$ cat config.mk
export PLATFORM = ihp-sg13g2
export DESIGN_NAME = dp_sink_aux_responder
export DESIGN_NICKNAME = d
export VERILOG_FILES = /design/src/rtl/dp_sink_pkg.sv /design/src/rtl/dp_sink_aux_responder_dpcd_regs.sv /design/src/rtl/dp_sink_aux_responder.sv
export SDC_FILE = /design/constraint.sdc
export NUM_CORES = 1
export LEC_CHECK = 0
export BUFFER_PORTS_ARGS = -buffer_cell sg13g2_buf_2
export CORE_UTILIZATION = 42
export CTS_BUF_LIST = sg13g2_buf_16
export CTS_CLUSTER_DIAMETER = 30
export DETAILED_ROUTE_END_ITERATION = 12
export HOLD_SLACK_MARGIN = 0.03
export PLACE_DENSITY = 0.67
export SLEW_MARGIN = 20
export SYNTH_ARGS = -nofsm -noshare
export SYNTH_HDL_FRONTEND = slang
export SYNTH_SLANG_ARGS = --single-unit
$ cat constraint.sdc
create_clock -name clk -period 1.8 [get_ports clk]
set_input_delay 0.18 -clock clk [delete_from_list [all_inputs] [get_ports clk]]
set_output_delay 0.18 -clock clk [all_outputs]
set_load 0.005 [all_outputs]
$ cat src/rtl/dp_sink_pkg.sv
// dp_sink_pkg: shared AUX command/reply codes, FSM states and DPCD addresses
package dp_sink_pkg;
  localparam logic [3:0] CMD_NATIVE_WR = 4'b1000;
  localparam logic [3:0] CMD_NATIVE_RD = 4'b1001;
  localparam logic [1:0] ACK = 2'b00;
  localparam logic [1:0] NACK = 2'b01;
  localparam logic [1:0] DEFER = 2'b10;
  typedef enum logic [1:0] {IDLE, WR_COLLECT, REPLY_ACK, RD_DATA} state_t;
  localparam logic [19:0] ADDR_DPCD_REV = 20'h00000;
  localparam logic [19:0] ADDR_MAX_LINK_RATE = 20'h00001;
  localparam logic [19:0] ADDR_MAX_LANE_COUNT = 20'h00002;
  localparam logic [19:0] ADDR_TRAIN_RD_INTERVAL = 20'h0000E;
  localparam logic [19:0] ADDR_LINK_BW_SET = 20'h00100;
  localparam logic [19:0] ADDR_LANE_COUNT_SET = 20'h00101;
  localparam logic [19:0] ADDR_TRAINING_PATTERN = 20'h00102;
  localparam logic [19:0] ADDR_TRAIN_LANE0 = 20'h00103;
  localparam logic [19:0] ADDR_TRAIN_LANE1 = 20'h00104;
  localparam logic [19:0] ADDR_TRAIN_LANE2 = 20'h00105;
  localparam logic [19:0] ADDR_TRAIN_LANE3 = 20'h00106;
  localparam logic [19:0] ADDR_LANE01_STATUS = 20'h00202;
  localparam logic [19:0] ADDR_LANE23_STATUS = 20'h00203;
  localparam logic [19:0] ADDR_LANE_ALIGN = 20'h00204;
  localparam logic [19:0] ADDR_SINK_STATUS = 20'h00205;
  localparam logic [19:0] ADDR_ADJUST_REQ01 = 20'h00206;
  localparam logic [19:0] ADDR_ADJUST_REQ23 = 20'h00207;
endpackage

$ cat src/rtl/dp_sink_aux_responder_dpcd_regs.sv
// dp_sink_dpcd_regs: compact DPCD map with read mux by address and byte write port
module dp_sink_dpcd_regs
  import dp_sink_pkg::*;
#(
  parameter logic [7:0] DPCD_REV = 8'h12,
  parameter logic [7:0] MAX_LINK_RATE = 8'h1E,
  parameter logic [7:0] MAX_LANE_COUNT = 8'h84,
  parameter logic [7:0] TRAIN_RD_INTERVAL = 8'h00
) (
  input  logic        clk,
  input  logic        reset,
  input  logic        wr_en,
  input  logic [19:0] wr_addr,
  input  logic [7:0]  wr_data,
  input  logic [19:0] rd_addr,
  output logic [7:0]  rd_data,
  input  logic [15:0] lane_status,
  input  logic [7:0]  lane_align,
  input  logic [15:0] adjust_req,
  output logic [7:0]  link_bw_set,
  output logic [4:0]  lane_count_set,
  output logic [1:0]  training_pattern,
  output logic [31:0] train_lane_set
);
  logic [7:0] cfg [7];
  always_ff @(posedge clk or posedge reset)
    if (reset)
      for (int i = 0; i < 7; i++) cfg[i] <= 8'h00;
    else
      for (int i = 0; i < 7; i++)
        if (wr_en && wr_addr == ADDR_LINK_BW_SET + 20'(i)) cfg[i] <= wr_data;
  always_comb begin
    rd_data = 8'h00;
    case (rd_addr)
      ADDR_DPCD_REV:          rd_data = DPCD_REV;
      ADDR_MAX_LINK_RATE:     rd_data = MAX_LINK_RATE;
      ADDR_MAX_LANE_COUNT:    rd_data = MAX_LANE_COUNT;
      ADDR_TRAIN_RD_INTERVAL: rd_data = TRAIN_RD_INTERVAL;
      ADDR_LINK_BW_SET:       rd_data = cfg[0];
      ADDR_LANE_COUNT_SET:    rd_data = cfg[1];
      ADDR_TRAINING_PATTERN:  rd_data = cfg[2];
      ADDR_TRAIN_LANE0:       rd_data = cfg[3];
      ADDR_TRAIN_LANE1:       rd_data = cfg[4];
      ADDR_TRAIN_LANE2:       rd_data = cfg[5];
      ADDR_TRAIN_LANE3:       rd_data = cfg[6];
      ADDR_LANE01_STATUS:     rd_data = lane_status[7:0];
      ADDR_LANE23_STATUS:     rd_data = lane_status[15:8];
      ADDR_LANE_ALIGN:        rd_data = lane_align;
      ADDR_SINK_STATUS:       rd_data = 8'h00;
      ADDR_ADJUST_REQ01:      rd_data = adjust_req[7:0];
      ADDR_ADJUST_REQ23:      rd_data = adjust_req[15:8];
      default:                rd_data = 8'h00;
    endcase
  end
  assign link_bw_set = cfg[0];
  assign lane_count_set = cfg[1][4:0];
  assign training_pattern = cfg[2][1:0];
  assign train_lane_set = {cfg[6], cfg[5], cfg[4], cfg[3]};
endmodule

$ cat src/rtl/dp_sink_aux_responder.sv
// dp_sink_aux_responder: sink-side native AUX responder with DPCD register map
module dp_sink_aux_responder
  import dp_sink_pkg::*;
#(
  parameter logic [7:0] DPCD_REV = 8'h12,
  parameter logic [7:0] MAX_LINK_RATE = 8'h1E,
  parameter logic [7:0] MAX_LANE_COUNT = 8'h84,
  parameter logic [7:0] TRAIN_RD_INTERVAL = 8'h00,
  parameter int MAX_BYTES = 16
) (
  input  logic        clk,
  input  logic        reset,
  input  logic        req_vld,
  input  logic [3:0]  req_cmd,
  input  logic [19:0] req_addr,
  input  logic [7:0]  req_len,
  input  logic [7:0]  req_data,
  input  logic        req_data_vld,
  input  logic        defer_req,
  input  logic [15:0] lane_status,
  input  logic [7:0]  lane_align,
  input  logic [15:0] adjust_req,
  input  logic        rpy_ready,
  output logic        rpy_ack_vld,
  output logic [1:0]  rpy_ack,
  output logic [7:0]  rpy_data,
  output logic        rpy_data_vld,
  output logic        busy,
  output logic [7:0]  link_bw_set,
  output logic [4:0]  lane_count_set,
  output logic [1:0]  training_pattern,
  output logic [31:0] train_lane_set
);
  localparam logic [8:0] MAX_N = 9'(MAX_BYTES);
  state_t state;
  logic rd;
  logic [19:0] addr;
  logic [8:0] cnt;
  logic [1:0] cls;
  logic [8:0] req_n;
  logic [1:0] req_cls;
  logic [7:0] rd_data;
  logic wr_en;
  assign req_n = {1'b0, req_len} + 9'd1;
  assign req_cls = defer_req ? DEFER :
                   (req_cmd != CMD_NATIVE_WR && req_cmd != CMD_NATIVE_RD) || req_n > MAX_N ? NACK : ACK;
  assign wr_en = state == WR_COLLECT && req_data_vld && cls == ACK;
  always_ff @(posedge clk or posedge reset)
    if (reset) begin
      state <= IDLE;
      rd <= 1'b0;
      addr <= '0;
      cnt <= '0;
      cls <= ACK;
    end else
      case (state)
        IDLE: if (req_vld) begin
          rd <= req_cmd[0];
          addr <= req_addr;
          cnt <= req_n;
          cls <= req_cls;
          state <= req_cmd[0] ? REPLY_ACK : WR_COLLECT;
        end
        WR_COLLECT: if (req_data_vld) begin
          addr <= addr + 20'd1;
          cnt <= cnt - 9'd1;
          if (cnt == 9'd1) state <= REPLY_ACK;
        end
        REPLY_ACK: if (rpy_ready) state <= rd && cls == ACK ? RD_DATA : IDLE;
        RD_DATA: if (rpy_ready) begin
          addr <= addr + 20'd1;
          cnt <= cnt - 9'd1;
          if (cnt == 9'd1) state <= IDLE;
        end
        default: state <= IDLE;
      endcase
  // reply beats decode straight from the state register so reset clears them at once
  assign rpy_ack_vld = state == REPLY_ACK;
  assign rpy_ack = rpy_ack_vld ? cls : 2'b00;
  assign rpy_data_vld = state == RD_DATA;
  assign rpy_data = rpy_data_vld ? rd_data : 8'h00;
  assign busy = state != IDLE;
  dp_sink_dpcd_regs #(
    .DPCD_REV(DPCD_REV),
    .MAX_LINK_RATE(MAX_LINK_RATE),
    .MAX_LANE_COUNT(MAX_LANE_COUNT),
    .TRAIN_RD_INTERVAL(TRAIN_RD_INTERVAL)
  ) u_regs (
    .clk(clk),
    .reset(reset),
    .wr_en(wr_en),
    .wr_addr(addr),
    .wr_data(req_data),
    .rd_addr(addr),
    .rd_data(rd_data),
    .lane_status(lane_status),
    .lane_align(lane_align),
    .adjust_req(adjust_req),
    .link_bw_set(link_bw_set),
    .lane_count_set(lane_count_set),
    .training_pattern(training_pattern),
    .train_lane_set(train_lane_set)
  );
endmodule

$ cat ihp-sg13g2_excerpts/config.mk
# Some lines of ihp-sg13g2/config.mk
# A value set with ?= is a default, which the design's own settings replace.
export DONT_USE_CELLS += \
sg13g2_lgcp_1 \
sg13g2_sighold \
sg13g2_slgcp_1 \
sg13g2_dfrbp_2
export CORE_MARGIN ?= 17.5
export PLACE_DENSITY ?= 0.65
export MIN_ROUTING_LAYER    ?= Metal2
export MAX_ROUTING_LAYER    ?= Metal5
$ cat ihp-sg13g2_excerpts/tech.lef
# Some lines of ihp-sg13g2/lef/sg13g2_tech.lef
LAYER Metal2
  TYPE ROUTING ;
  DIRECTION VERTICAL ;
  PITCH 0.48 ;
  WIDTH 0.20 ;
END Metal2
LAYER Metal3
  TYPE ROUTING ;
  DIRECTION HORIZONTAL ;
  PITCH 0.42 ;
  WIDTH 0.20 ;
END Metal3
LAYER Metal4
  TYPE ROUTING ;
  DIRECTION VERTICAL ;
  PITCH 0.48 ;
  WIDTH 0.20 ;
END Metal4
LAYER Metal5
  TYPE ROUTING ;
  DIRECTION HORIZONTAL ;
  PITCH 0.42 ;
  WIDTH 0.20 ;
END Metal5
# Some lines of ihp-sg13g2/lef/sg13g2_stdcell.lef
SITE CoreSite
  CLASS CORE ;
  SIZE 0.48 BY 3.78 ;
END CoreSite
$ cat ihp-sg13g2_excerpts/setRC.tcl
# Some lines of ihp-sg13g2/setRC.tcl
# Resistance in kohm and capacitance in pF, per um of wire. Final timing uses extracted values instead.
set_layer_rc -layer Metal2 -resistance 2.53519E-03 -capacitance 1.69121E-04
set_layer_rc -layer Metal3 -resistance 1.54329E-03 -capacitance 1.82832E-04
set_layer_rc -layer Metal4 -resistance 6.31424E-04 -capacitance 1.66454E-04
set_layer_rc -layer Metal5 -resistance 6.84051E-04 -capacitance 8.57431E-05
set_wire_rc -signal -resistance 2.07259E-03 -capacitance 1.73072E-04
set_wire_rc -clock -resistance 2.48603E-03 -capacitance 1.44812E-04
$ cat ihp-sg13g2_excerpts/cells.lib
/* An excerpt, not the whole library; the values are those that the flow read. Cells: for some kinds
   of gate, the type with the most instances after synthesis of run 1. It also covers part of the
   worst setup path after layout of run 1. Some of that path's arcs have their delay table, in full.
   Of an arc's conditions, only those that set its delay on the path are kept. Everything else is
   left out. */
/* ihp-sg13g2/lib/sg13g2_stdcell_typ_1p20V_25C.lib */
library (sg13g2_stdcell_typ_1p20V_25C) {
  delay_model : table_lookup;
  capacitive_load_unit (1,pf);
  leakage_power_unit : "1pW";
  time_unit : "1ns";
  voltage_unit : "1V";
  nom_temperature : 25;
  nom_voltage : 1.2;
  operating_conditions (sg13g2_stdcell_typ_1p20V_25C) {
    process : 1;
    temperature : 25;
    voltage : 1.2;
  }
  lu_table_template (TIMING_DELAY_7x7ds1) {
    variable_1 : input_net_transition;
    variable_2 : total_output_net_capacitance;
  }
  cell (sg13g2_a221oi_1) {
    area : 14.5152;
    pin (Y) {
      direction : "output";
      function : "!((A1*A2)+(B1*B2)+C1)";
      max_capacitance : 0.3;
      timing () {
        related_pin : "C1";
        timing_sense : negative_unate;
        timing_type : combinational;
        when : "(!A1 * !A2 * B1 * !B2)";
        cell_fall (TIMING_DELAY_7x7ds1) {
          index_1 ("0.0186, 0.0966, 0.174, 0.3294, 0.6408, 1.263, 2.5074");
          index_2 ("0.001, 0.0234, 0.039, 0.0648, 0.108, 0.18, 0.3");
          values ( \
            "0.0251661, 0.0766591, 0.111326, 0.168722, 0.264718, 0.424709, 0.691215", \
            "0.0502462, 0.123242, 0.160686, 0.219104, 0.315089, 0.474931, 0.74202", \
            "0.0637931, 0.158347, 0.202122, 0.265656, 0.364101, 0.52419, 0.790467", \
            "0.0815354, 0.211204, 0.267073, 0.344023, 0.454387, 0.620766, 0.887927", \
            "0.104704, 0.288325, 0.364567, 0.465874, 0.603414, 0.796157, 1.0811", \
            "0.132301, 0.394867, 0.504128, 0.643297, 0.830224, 1.07615, 1.41609", \
            "0.161733, 0.529665, 0.689672, 0.893531, 1.15271, 1.49212, 1.93593" \
          );
        }
      }
    }
    pin (A1) {
      direction : "input";
      capacitance : 0.00296655;
    }
    pin (A2) {
      direction : "input";
      capacitance : 0.00300247;
    }
    pin (B1) {
      direction : "input";
      capacitance : 0.00292453;
    }
    pin (B2) {
      direction : "input";
      capacitance : 0.00302059;
    }
    pin (C1) {
      direction : "input";
      capacitance : 0.0028559;
    }
  }
  cell (sg13g2_buf_1) {
    area : 7.2576;
    cell_leakage_power : 110.317;
    pin (X) {
      direction : "output";
      function : "A";
      max_capacitance : 0.3;
    }
    pin (A) {
      direction : "input";
      capacitance : 0.00226339;
    }
  }
  cell (sg13g2_buf_2) {
    area : 9.072;
    pin (X) {
      direction : "output";
      function : "A";
      max_capacitance : 0.6;
      timing () {
        related_pin : "A";
        timing_sense : positive_unate;
        timing_type : combinational;
        cell_rise (TIMING_DELAY_7x7ds1) {
          index_1 ("0.0186, 0.0966, 0.174, 0.3294, 0.6408, 1.263, 2.5074");
          index_2 ("0.001, 0.0468, 0.078, 0.1296, 0.216, 0.36, 0.6");
          values ( \
            "0.0560683, 0.126202, 0.169967, 0.241918, 0.362315, 0.562233, 0.895548", \
            "0.0935084, 0.164723, 0.20844, 0.280341, 0.400506, 0.601202, 0.934418", \
            "0.117733, 0.190429, 0.234213, 0.306203, 0.42641, 0.626761, 0.960431", \
            "0.152792, 0.229717, 0.272788, 0.344359, 0.46425, 0.664215, 0.997503", \
            "0.200937, 0.287749, 0.330368, 0.401223, 0.520785, 0.719891, 1.05289", \
            "0.26609, 0.368462, 0.411913, 0.48229, 0.601108, 0.800279, 1.13212", \
            "0.354724, 0.48041, 0.528316, 0.600564, 0.719995, 0.917843, 1.24889" \
          );
        }
      }
    }
    pin (A) {
      direction : "input";
      capacitance : 0.00261926;
    }
  }
  cell (sg13g2_dfrbpq_1) {
    area : 48.9888;
    cell_leakage_power : 510.516;
    pin (Q) {
      direction : "output";
      function : "IQ";
      max_capacitance : 0.3;
    }
    pin (CLK) {
      direction : "input";
      capacitance : 0.00276968;
    }
    pin (D) {
      direction : "input";
      capacitance : 0.00141962;
    }
    pin (RESET_B) {
      direction : "input";
      capacitance : 0.00508666;
    }
    ff (IQ,IQN) {
      clear : "RESET_B'";
      clocked_on : "CLK";
      next_state : "D";
    }
  }
  cell (sg13g2_mux2_1) {
    area : 18.144;
    cell_leakage_power : 246.339;
    pin (X) {
      direction : "output";
      function : "(!S*A0)+(S*A1)";
      max_capacitance : 0.3;
    }
    pin (A0) {
      direction : "input";
      capacitance : 0.00278055;
    }
    pin (A1) {
      direction : "input";
      capacitance : 0.00288461;
    }
    pin (S) {
      direction : "input";
      capacitance : 0.00505031;
    }
  }
  cell (sg13g2_o21ai_1) {
    area : 9.072;
    pin (Y) {
      direction : "output";
      function : "!((A1+A2)*B1)";
      max_capacitance : 0.3;
      timing () {
        related_pin : "B1";
        timing_sense : negative_unate;
        timing_type : combinational;
        when : "(!A1 * A2)";
        cell_rise (TIMING_DELAY_7x7ds1) {
          index_1 ("0.0186, 0.0966, 0.174, 0.3294, 0.6408, 1.263, 2.5074");
          index_2 ("0.001, 0.0234, 0.039, 0.0648, 0.108, 0.18, 0.3");
          values ( \
            "0.0262113, 0.103863, 0.156151, 0.242507, 0.386914, 0.627693, 1.0289", \
            "0.049992, 0.147256, 0.200681, 0.287231, 0.43188, 0.672791, 1.0747", \
            "0.0625123, 0.18345, 0.241251, 0.329751, 0.474512, 0.715363, 1.11694", \
            "0.0802571, 0.241576, 0.311932, 0.411152, 0.56194, 0.803997, 1.20556", \
            "0.103777, 0.328262, 0.421662, 0.547293, 0.722422, 0.979961, 1.38616", \
            "0.13537, 0.446501, 0.576663, 0.744918, 0.972709, 1.28196, 1.72688", \
            "0.176977, 0.604649, 0.788552, 1.02673, 1.33513, 1.7471, 2.29607" \
          );
        }
      }
    }
    pin (A1) {
      direction : "input";
      capacitance : 0.00337155;
    }
    pin (A2) {
      direction : "input";
      capacitance : 0.0033406;
    }
    pin (B1) {
      direction : "input";
      capacitance : 0.00320963;
    }
  }
}
Use of the excerpt's cells after synthesis of run 1
{ "synth_cell_usage": {"columns": ["cell", "n", "area_um2"], "rows": [
  ["dfrbpq_1", 90, 4409.0],
  ["buf_1", 89, 645.9],
  ["mux2_1", 76, 1378.9],
  ["o21ai_1", 56, 508.0],
  ["a221oi_1", 19, 275.8],
  ["buf_2", 18, 163.3],
  ["other types (29)", 315, 3145.5],
  ["all cells", 663, 10526.4]
]} }

Slew, load and delay along the final worst setup path of run 1
Loads are pin plus wire capacitance. Wire resistance can move a delay away from a plain table lookup.
{ "layout_launch": {"kind": "register -> output", "launch_clk_at_ns": 0.2110} }
{ "layout_arcs": {"columns": ["cell", "pins", "edge_in_out", "wire_delay_in_ns", "input_slew_ns", "fanout", "load_pF", "cell_delay_ns", "out_arrival_ns"], "rows": [
  ["dfrbpq_1", "CLK->Q", "rise->fall", 0.0000, 0.0249, 5, 0.0238, 0.2130, 0.4240],
  ["nor4_2", "B->Y", "fall->rise", 0.0002, 0.0789, 1, 0.0039, 0.1437, 0.5679],
  ["buf_2", "A->X", "rise->rise", 0.0000, 0.0983, 5, 0.0285, 0.1364, 0.7043],
  ["and4_2", "D->X", "rise->rise", 0.0007, 0.0689, 7, 0.0417, 0.2740, 0.9790],
  ["buf_1", "A->X", "rise->rise", 0.0004, 0.1213, 1, 0.0045, 0.1000, 1.0794],
  ["nand4_1", "B->Y", "rise->fall", 0.0000, 0.0317, 1, 0.0066, 0.1203, 1.1998],
  ["o21ai_1", "B1->Y", "fall->rise", 0.0001, 0.1171, 1, 0.0081, 0.0861, 1.2860],
  ["a221oi_1", "C1->Y", "rise->fall", 0.0001, 0.1155, 1, 0.0042, 0.0649, 1.3510],
  ["a21oi_1", "A1->Y", "fall->rise", 0.0000, 0.0820, 1, 0.0066, 0.1020, 1.4530],
  ["buf_2", "A->X", "rise->rise", 0.0001, 0.0993, 1, 0.0080, 0.1052, 1.5583]
]} }
{ "layout_capture": {"arrival_time_ns": 1.5584, "t_required_ns": 1.6200, "slack_ns": 0.0616} }

==> results of run 1 <==
cell usage in the layout (no fill, tap or decap), drive strengths merged, types with 20 or more instances in the layout:
master and n:
nor2 29, a21oi 44, nand4 20, nand3 33, inv 20, nand2 32, nand2b 25, dfrbpq 90
mux2 76, o21ai 56, buf 281
through the flow:
| step | setup slack (ns) | std cells |
|---|---|---|
| after global routing | -0.05760 | 837 |
| after global placement | 0.1916 | 779 |
| after detailed placement | 0.1452 | 779 |
| after CTS | 0.006647 | 805 |
| after floorplan | 0.3986 | 663 |
| final | 0.06158 | 837 |
worst max-delay path by stage:
stage / start / endpoint / slack, ns / cells past startpoint
after floorplan: addr[0] / addr[19] / 0.40 / 8
after global placement: addr[13] / u_regs.link_bw_set[1] / 0.19 / 6
after detailed placement: addr[16] / rpy_data[1] / 0.15 / 7
after CTS: addr[16] / rpy_data[4] / 0.007 / 9
after global routing: addr[16] / rpy_data[0] / -0.06 / 10
final: addr[12] / rpy_data[2] / 0.06 / 9
power by group:
group          internal [W]  switching [W]  total, W
registers           0.00327       0.000306   0.00357
logic               0.00117        0.00168   0.00285
clock network       0.00137       0.000628   0.00200
total               0.00581        0.00261   0.00842
worst max-delay path: cells and delay by family (launching register included):
kind                   cells  cell delay [ns]
AOI/OAI and AO/OA          3             0.25
buffers and inverters      3             0.35
and+or+nand+nor            3             0.53
DFF                        1             0.21
kinds of logic (layout without fill, tap and decap cells):
kind of cell / after synthesis / in the layout / share of synthesized area (%)
simple gates: 217 / 217 / 19.87
mux: 77 / 77 / 13.46
flops: 90 / 90 / 41.88
compound gates: 146 / 146 / 14.16
xor+xnor: 6 / 6 / 0.8274
buf+inv: 127 / 301 / 9.790
per-layer routing:
metal	up-vias	global-route usage, %
Metal3	227	15.36
Metal4	8	0.3092
Metal1	2753	-
Metal5	-	0
Metal2	2579	22.49
registers in the layout, summed over array words and instances (netlist names):
register / count
addr: 20
cls: 2
cnt: 9
rd: 1
state: 2
u_regs.cfg: 9
u_regs.lane_count_set: 5
u_regs.link_bw_set: 8
u_regs.train_lane_set: 32
u_regs.training_pattern: 2
repair_timing:
action	in CTS	in global routing
gates resized for setup	2	44
setup buffers	3	32
setup endpoints to repair	8	8
pin swaps	2	15
area by class of cell:
class                   instances  share of cell area, %
clock buffers                  17                  6.052
clock inverters                 6                 0.2563
inverters                      14                 0.6265
multi-input cells             446                  40.50
flip-flops and latches         90                  34.74
repair buffers                264                  17.83
==> out/qor.txt, run 1 <==
GRT Resource Usage Total: 9.358%
Hold path startpoint: req_addr[12]
Top_reg_cell synth: dfrbpq_1
Max stage delay on crit path: 0.27 ns
Metal4 WL: 1.428 mm
R2r startpoint: addr[7]
Top-Level Pins: 146
Reg2Reg Depth: 6
Post-synth net total: 749
# port buffers: 145
CTS buffer count: 17
Crit share post-route: 96.58%
Root buf cell: buf_16
Unique masters post-synth: 35
Fin area: 0.01274 sq mm
Number of cells on the worst hold path: 3
Multi-input logic area: 0.005160 sq mm
Final design utilization: 52.06%
Core area: 0.02447 sq mm
Initial antenna violation count: 0
Die Y: 193.3 um
Setup skew after layout: 0.01394 ns
Vias: 5567
Die ar.: 0.03737 sq mm
FILL cells: 1407
Required @ worst endpoint: 1.62 ns
Ys Warns: 1
RSZ-0062 raised after global routing: true
Setup Viol. Count Final: 0
Metal2 wire length: 12.83 mm
Number of global-route vias before repair: 5577
RD Place Congestion: 0.4994
Avg Cell Area, Syn: 15.88 sq um
N_taps: 0
Die W: 193.3 um
Startpoint Class: register
DRT iter0 DRCs: 318
GR Overflow Total: 0
Clock slew seen by the registers of the worst setup and hold paths: 0.02 ns
Largest cells by area after synthesis: dfrbpq_1 (42%), mux2_1 (13%), buf_1 (6.1%)
Clk buf depth: 2
Number of register bits inferred by synthesis: 90
Most frequent cell after synthesis: dfrbpq_1
Synthesized area: 0.01053 sq mm
Synth top cells by count: dfrbpq_1 (90), buf_1 (89), mux2_1 (76)
Final min period: 1.738 ns
Final ANT Viol Nets: 0
Antenna cells: 0
Hpwl dp: 21.14 mm
Hold Path Sink: addr[12]
Placed Area: 0.01151 sq mm
Max-fanout violation count: 1
Fin nets: 919
WP data arrival: 1.56 ns
Area growth syn-to-layout: 21.04%
Relative slew slack: 87.27%
Final hold violation count: 0
Syn Inst Count: 663
Crit path top cell by count: buf_2
Post-CTS Hold Fix Bufs: 0
Clock H-tree levels: 4
Final Max Slew Viols: 0
Critical path cell sequence: nor4_2, buf_2, and4_2, buf_1, nand4_1, o21ai_1, a221oi_1, a21oi_1, buf_2
Worst path slowest cell: and4_2
Highest metal used: Metal5
Setup TNS Final: 0 ns
Hold WC Path Type: input pin to register
First-pass GRT wire length: 39.68 mm
Final WL: 26.87 mm
Worst-margin pin slew: 0.3192 ns
CTS Sinks: 90
Peak Freq: 0.5752 GHz
Number of remaining DRC errors: 0
Reg-to-reg slack, setup: 0.22 ns
Setup CP Type: register to output pin
Worst-Skew Late Latency: 0.22 ns
Site Rows: 41
Register area: 0.004427 sq mm
Share of cells above drive strength 1: 26.76%
Final Power: 0.008418 W
Yosys top cell by area: dfrbpq_1
Routed WL per cell: 32.10 um
Min Hold Slack: 0.1556 ns
Max Cap Viol: 0
Critical path peak fanout: 7
Metal3 WL: 12.56 mm
R2r endpoint: u_regs.train_lane_set[9]
Largest net degree at the start of global routing: 17
Initial Util: 43.01%
Leak: 810.2 nW
Max VDD drop: 0.01396 V
Sequential share of the synthesized area: 41.88%
Synth top area share: 41.88%
Power density cells: 660.6 mW/mm^2
Vias per inst: 6.651
DRT Pass-1 Iters: 7
CTS tree: done
Status: finished with violations
Failing checks: fanout limit
Crit path capture type: output pin
(Power assumes the default switching activity.)
==> run 2, diff against run 1 <==
--- a/config.mk
+++ b/config.mk
@@ -6,6 +6,7 @@
 export NUM_CORES = 1
 export LEC_CHECK = 0
 export BUFFER_PORTS_ARGS = -buffer_cell sg13g2_buf_2
+export CORE_ASPECT_RATIO = 0.7
 export CORE_UTILIZATION = 42
 export CTS_BUF_LIST = sg13g2_buf_16
 export CTS_CLUSTER_DIAMETER = 30
==> run 2 against run 1 <==
  * The run still ends with fanout limit unresolved
  * Die area grew 0.47%
  * Wire length grew 3.4%
  * Total power shrank 1.3%
  * Final area shrank 1.8%
  * Clock-buffer cell count is the same
  * Non-clock buffer count shrank 29
  * Final cell count shrank 3.5%
  * First-iteration DRC count grew 15%
  * Combinational power shrank 5%
  * Largest power group unchanged
==> out/qor.txt, run 2 (synthesis gave the netlist of run 1 again) <==
Status: finished with violations
Failing checks: fanout limit
Pre-CTS WS: 0.07519 ns (-0.07001 ns)
DRT Pass-1 Iters: 4 (-3)
Root buf cell: buf_16
Die ar.: 0.03755 sq mm (+0.47%)
Die Y: 167.5 um (-13%)
Number of flip-flops in the largest register: 32 (unchanged)
Initial antenna violation count: 0 (unchanged)
Top-Level Pins: 146 (unchanged)
Power density cells: 663.8 mW/mm^2 (+0.48%)
Setup CP Type: register to output pin
Peak Freq: 0.5720 GHz (-0.56%)
Final min period: 1.748 ns (+0.009791 ns)
Site Rows: 34 (-17%)
CTS Sinks: 90 (unchanged)
Clk buf depth: 2 (unchanged)
DRT iter0 DRCs: 367 (+15%)
Initial Util: 43.42% (+0.41 points)
Die W: 224.2 um (+16%)
Setup Viol. Count Final: 0 (unchanged)
GRT Resource Usage Total: 9.638% (+0.28 points)
Crit path capture type: output pin
Required @ worst endpoint: 1.62 ns (about the same)
CTS buffer count: 17 (unchanged)
Max stage delay on crit path: 0.24 ns (-0.03 ns)
Vias: 5469 (-1.8%)
Relative slew slack: 84.33% (-2.9 points)
Hold WC Path Type: input pin to register
Largest net degree at the start of global routing: 17 (unchanged)
Share of cells above drive strength 1: 26.49% (-0.28 points)
Final ANT Viol Nets: 0 (unchanged)
CP delay by family, top: simple AND/OR/NAND/NOR gates
Antenna cells: 0 (unchanged)
Commonest non-fill, non-tap cells in the layout: buf_2 (160), dfrbpq_1 (85), mux2_1 (76)
Min Hold Slack: 0.1513 ns (-0.004291 ns)
Fin worst setup slack: 0.05179 ns (-0.009791 ns)
Critical path peak fanout: 5 (-2)
FILL cells: 1393 (-1.0%)
N_taps: 0 (unchanged)
Leak: 808.0 nW (-0.26%)
CTS tree: done
Final Max Slew Viols: 0 (unchanged)
WP data arrival: 1.57 ns (about the same)
Number of global-route vias before repair: 5607 (+0.54%)
Crit path top cell by count: buf_2
Max-fanout violation count: 1 (unchanged)
Critical path cell sequence: nor4_2, buf_2, and4_2, buf_1, and3_2, a22oi_1, and2_1, a21oi_1, buf_2
Worst path slowest cell: and4_2
Core area: 0.02424 sq mm (-0.94%)
Area growth syn-to-layout: 18.92%
Routed WL per cell: 34.39 um (+7.1%)
# port buffers: 145 (unchanged)
Worst-Skew Late Latency: 0.22 ns (about the same)
Setup skew after layout: 0.01203 ns (-0.001917 ns)
Crit share post-route: 97.12% (+0.54 points)
Hpwl dp: 22.21 mm (+5.1%)
Post-CTS Hold Fix Bufs: 0 (unchanged)
Clock H-tree levels: 4 (unchanged)
First-pass GRT wire length: 41.52 mm (+4.6%)
Max VDD drop: 0.01044 V (-25%)
Startpoint Class: register
Number of remaining DRC errors: 0 (unchanged)
Vias per inst: 6.769 (+1.8%)
Fin nets: 890 (-3.2%)
RD Place Congestion: 0.5651 (+13%)
GR Overflow Total: 0 (unchanged)
Final hold violation count: 0 (unchanged)
Max Cap Viol: 0 (unchanged)
Worst-margin pin slew: 0.3929 ns (+0.07367 ns)
Worst path bufs/invs: 3 (unchanged)
Final WL: 27.79 mm (+3.4%)
Most common cell after layout, fill and taps aside: buf_2
Clock slew seen by the registers of the worst setup and hold paths: 0.03 ns (about the same)
-- run 2: cell types whose count changed in the layout (fill, tap and decap cells not counted), sizes merged --
cell	change
buf	-29
-- run 2: cell type report --
cell class,instances,area [sq um],share of cell area (%)
clock inverter,6,32.66,0.2609
clock buffer,17,771.1,6.159
timing repair buffer,235,2059,16.45
sequential,90,4418,35.29
multi-input combinational,446,5160,41.22
inverter,14,78.02,0.6232
-- run 2: where the power goes --
part           internal, W  total [W]  switching [W]
sequential         0.00326    0.00357       0.000317
clock              0.00137    0.00202       0.000647
combinational      0.00107    0.00272        0.00165
total              0.00570    0.00831        0.00261
-- run 2: tightest hold or removal path, stage by stage --
cell and delay [ns]:
buf_2 0.06, inv_1 0.03, a221oi_1 0.06
-- run 2: repair_timing --
action	CTS	global route
gates resized for setup	3	27
pin swaps	3	6
setup buffers	6	5
endpoints found under the setup margin	8	17
-- run 2: final timing paths --
check                          startpoint                  endpoint  slack (ns)  cells past startpoint
min in group asynchronous           reset     u_regs.link_bw_set[1]        0.21                      2
max in group asynchronous           reset  u_regs.train_lane_set[4]        1.02                      4
max reg2reg                       addr[6]            u_regs.cfg[38]        0.16                      6
max                              addr[12]               rpy_data[0]        0.05                      9
min                          req_addr[15]                  addr[15]        0.15                      3
min reg2reg                u_regs.cfg[46]            u_regs.cfg[46]        0.32                      1
-- run 2: per-stage QoR --
stage	std cells	TNS, ns	util, %	instance area (sq um)	power [W]
2_1_floorplan	663	0	-	10530	0.005365
3_3_place_gp	775	0	47.42	11500	0.005965
3_5_place_dp	775	0	47.42	11500	0.006043
4_1_cts	804	0	51.06	12380	0.008143
5_1_grt	808	-0.05458	51.64	12520	0.008675
6_report	808	0	51.64	12520	0.008310
-- run 2: metal layers --
layer | up-vias | wire length [um] | global-route usage, %
Metal1 | 2679 | - | -
Metal2 | 2558 | 13310 | 22.48
Metal3 | 226 | 12990 | 16.08
Metal4 | 6 | 1378 | 0.6470
Metal5 | - | 105 | 0.09175
==> run 3, diff against run 2 <==
--- a/config.mk
+++ b/config.mk
@@ -13,6 +13,7 @@
 export DETAILED_ROUTE_END_ITERATION = 12
 export HOLD_SLACK_MARGIN = 0.03
 export PLACE_DENSITY = 0.67
+export RECOVER_POWER = 25
 export SLEW_MARGIN = 20
 export SYNTH_ARGS = -nofsm -noshare
 export SYNTH_HDL_FRONTEND = slang
==> run 3 against run 2 <==
  * Critical path depth did not move
  * Clock-buffer cell count did not move
  * Sequential share of layout area barely moved
  * Clock power barely moved
  * Largest cell class unchanged
  * Flip-flop and latch count did not move
  * Final area barely moved
  * Utilization barely moved
  * Combinational power barely moved
  * Wire length barely moved
  * Final cell count did not move
  * Sequential power barely moved
  * Non-clock buffer count did not move
  * The run still ends with fanout limit unresolved
==> out/qor.txt, run 3 (synthesis gave the netlist of run 1 again) <==
Top-Level Pins: 146 (unchanged)
Final WL: 27.79 mm (about the same)
Relative slew slack: 84.30% (about the same)
First-pass GRT wire length: 41.52 mm (unchanged)
Finished Layout Cells: 808 (unchanged)
Peak Freq: 0.5719 GHz (about the same)
Crit path top cell by count: buf_2
RD Place Congestion: 0.5651 (unchanged)
Area growth syn-to-layout: 18.82% (about the same)
Site Rows: 34 (unchanged)
Setup skew after layout: 0.01205 ns (+0.00002600 ns)
Status: finished with violations
Most common cell after layout, fill and taps aside: buf_2
Critical path cell sequence: nor4_2, buf_2, and4_2, buf_1, and3_2, a22oi_1, and2_1, a21oi_1, buf_2
Commonest non-fill, non-tap cells in the layout: buf_2 (155), dfrbpq_1 (85), mux2_1 (76)
Min Hold Slack: 0.1513 ns (-0.000003000 ns)
Clock H-tree levels: 4 (unchanged)
CTS tree: done
Leak: 808.0 nW (about the same)
Final Max Slew Viols: 0 (unchanged)
N_taps: 0 (unchanged)
Final hold violation count: 0 (unchanged)
# port buffers: 145 (unchanged)
Crit path capture type: output pin
Number of remaining DRC errors: 0 (unchanged)
FILL cells: 1394 (+0.072%)
Final ANT Viol Nets: 0 (unchanged)
DRT Pass-1 Iters: 4 (unchanged)
Final min period: 1.748 ns (+0.0002723 ns)
Reg2Reg Depth: 6 (unchanged)
Vias per inst: 6.766 (about the same)
Vias: 5467 (-0.037%)
Hpwl dp: 22.21 mm (unchanged)
Metal3 WL: 12.97 mm (-0.17%)
Max VDD drop: 0.01044 V (about the same)
Number of global-route vias before repair: 5607 (unchanged)
Setup Viol. Count Final: 0 (unchanged)
CTS Sinks: 90 (unchanged)
GR Overflow Total: 0 (unchanged)
Fin nets: 890 (unchanged)
Antenna cells: 0 (unchanged)
Max stage delay on crit path: 0.24 ns (about the same)
Root buf cell: buf_16
Metal4 WL: 1.397 mm (+1.4%)
Die Y: 167.5 um (unchanged)
Worst-Skew Late Latency: 0.22 ns (about the same)
Power density cells: 664.3 mW/mm^2 (about the same)
Critical path peak fanout: 5 (unchanged)
Worst path slowest cell: and4_2
Clock slew seen by the registers of the worst setup and hold paths: 0.03 ns (about the same)
Number of cells on the worst hold path: 3 (unchanged)
Startpoint Class: register
Required @ worst endpoint: 1.62 ns (about the same)
WP data arrival: 1.57 ns (about the same)
Initial Util: 43.42% (unchanged)
Initial antenna violation count: 0 (unchanged)
Largest net degree at the start of global routing: 17 (unchanged)
Max-fanout violation count: 1 (unchanged)
Hold WC Path Type: input pin to register
DRT iter0 DRCs: 366 (-0.27%)
Crit share post-route: 97.14% (about the same)
Setup CP Type: register to output pin
Failing checks: fanout limit
Placed instance count: 775 (unchanged)
Number of flip-flops in the largest register: 32 (unchanged)
Share of cells above drive strength 1: 25.74% (-0.74 points)
Routed WL per cell: 34.40 um (about the same)
Die W: 224.2 um (unchanged)
GRT Resource Usage Total: 9.638% (unchanged)
Die ar.: 0.03755 sq mm (unchanged)
Post-CTS Hold Fix Bufs: 0 (unchanged)
Worst-margin pin slew: 0.3937 ns (+0.0008428 ns)
Multi-input logic area: 0.005160 sq mm (unchanged)
Core area: 0.02424 sq mm (unchanged)
Register area: 0.004418 sq mm (unchanged)
CTS buffer count: 17 (unchanged)
Metal2 wire length: 13.30 mm (about the same)
Clk buf depth: 2 (unchanged)
Max Cap Viol: 0 (unchanged)
-- run 3: cell types whose count changed in the layout (fill, tap and decap cells not counted) --
cell | before | now
buf_2 | 160 | 155
inv_1 | 19 | 20
buf_1 | 70 | 75
inv_2 | 1 | 0
-- run 3: path summary, 6_finish.rpt --
kind	startpoint	end	slack, ns
worst max-delay path	addr[12]	rpy_data[0]	0.05
worst min-delay path	req_addr[15]	addr[15]	0.15
worst max register to register	addr[6]	u_regs.cfg[38]	0.16
worst min register to register	u_regs.cfg[46]	u_regs.cfg[46]	0.32
max in group asynchronous	reset	addr[2]	0.91
min in group asynchronous	reset	u_regs.link_bw_set[1]	0.29
-- run 3: cell type report --
class,instances,share of cell area [%]
clock buffers,17,6.165
clock inverters,6,0.2611
inverters,14,0.6092
multi-input cells,446,41.25
flip-flops and latches,90,35.32
repair buffers,235,16.39
-- run 3: repair_timing --
item | in CTS | in global routing
gates resized for setup | 3 | 27
cloned | 0 | 0
setup endpoints to repair | 8 | 17
pin swaps | 3 | 6
setup buffers | 6 | 5
-- run 3: per-layer routing --
metal	global-route usage, %	vias up	part of all wire (%)
Metal1	-	2678	-
Metal2	22.48	2559	48
Metal3	16.08	224	47
Metal4	0.6470	6	5.0
Metal5	0.09175	-	0.45
-- run 3: where the power goes --
| part | internal, W | total [W] | switching, W |
|---|---|---|---|
| Clock | 0.00137 | 0.00202 | 0.000647 |
| Combinational | 0.00107 | 0.00272 | 0.00165 |
| Sequential | 0.00326 | 0.00357 | 0.000317 |
| Total | 0.00570 | 0.00831 | 0.00261 |
-- run 3: through the flow --
stage          setup slack [ns]  util (%)   TNS, ns  area (sq um)  total power [W]
5_1_grt                -0.02779     51.59  -0.05458         12510         0.008675
3_5_place_dp            0.07519     47.42         0         11500         0.006043
2_1_floorplan            0.3986         -         0         10530         0.005365
4_1_cts                0.001074     51.06         0         12380         0.008143
3_3_place_gp             0.1140     47.42         0         11500         0.005965
6_report                0.05152     51.59         0         12510         0.008310
-- run 3: worst max-delay path: cells and delay by family, from the launching register on --
family | cells | cell delay (ns)
compound gates | 2 | 0.16
buf+inv | 3 | 0.35
flops | 1 | 0.21
simple gates | 4 | 0.63
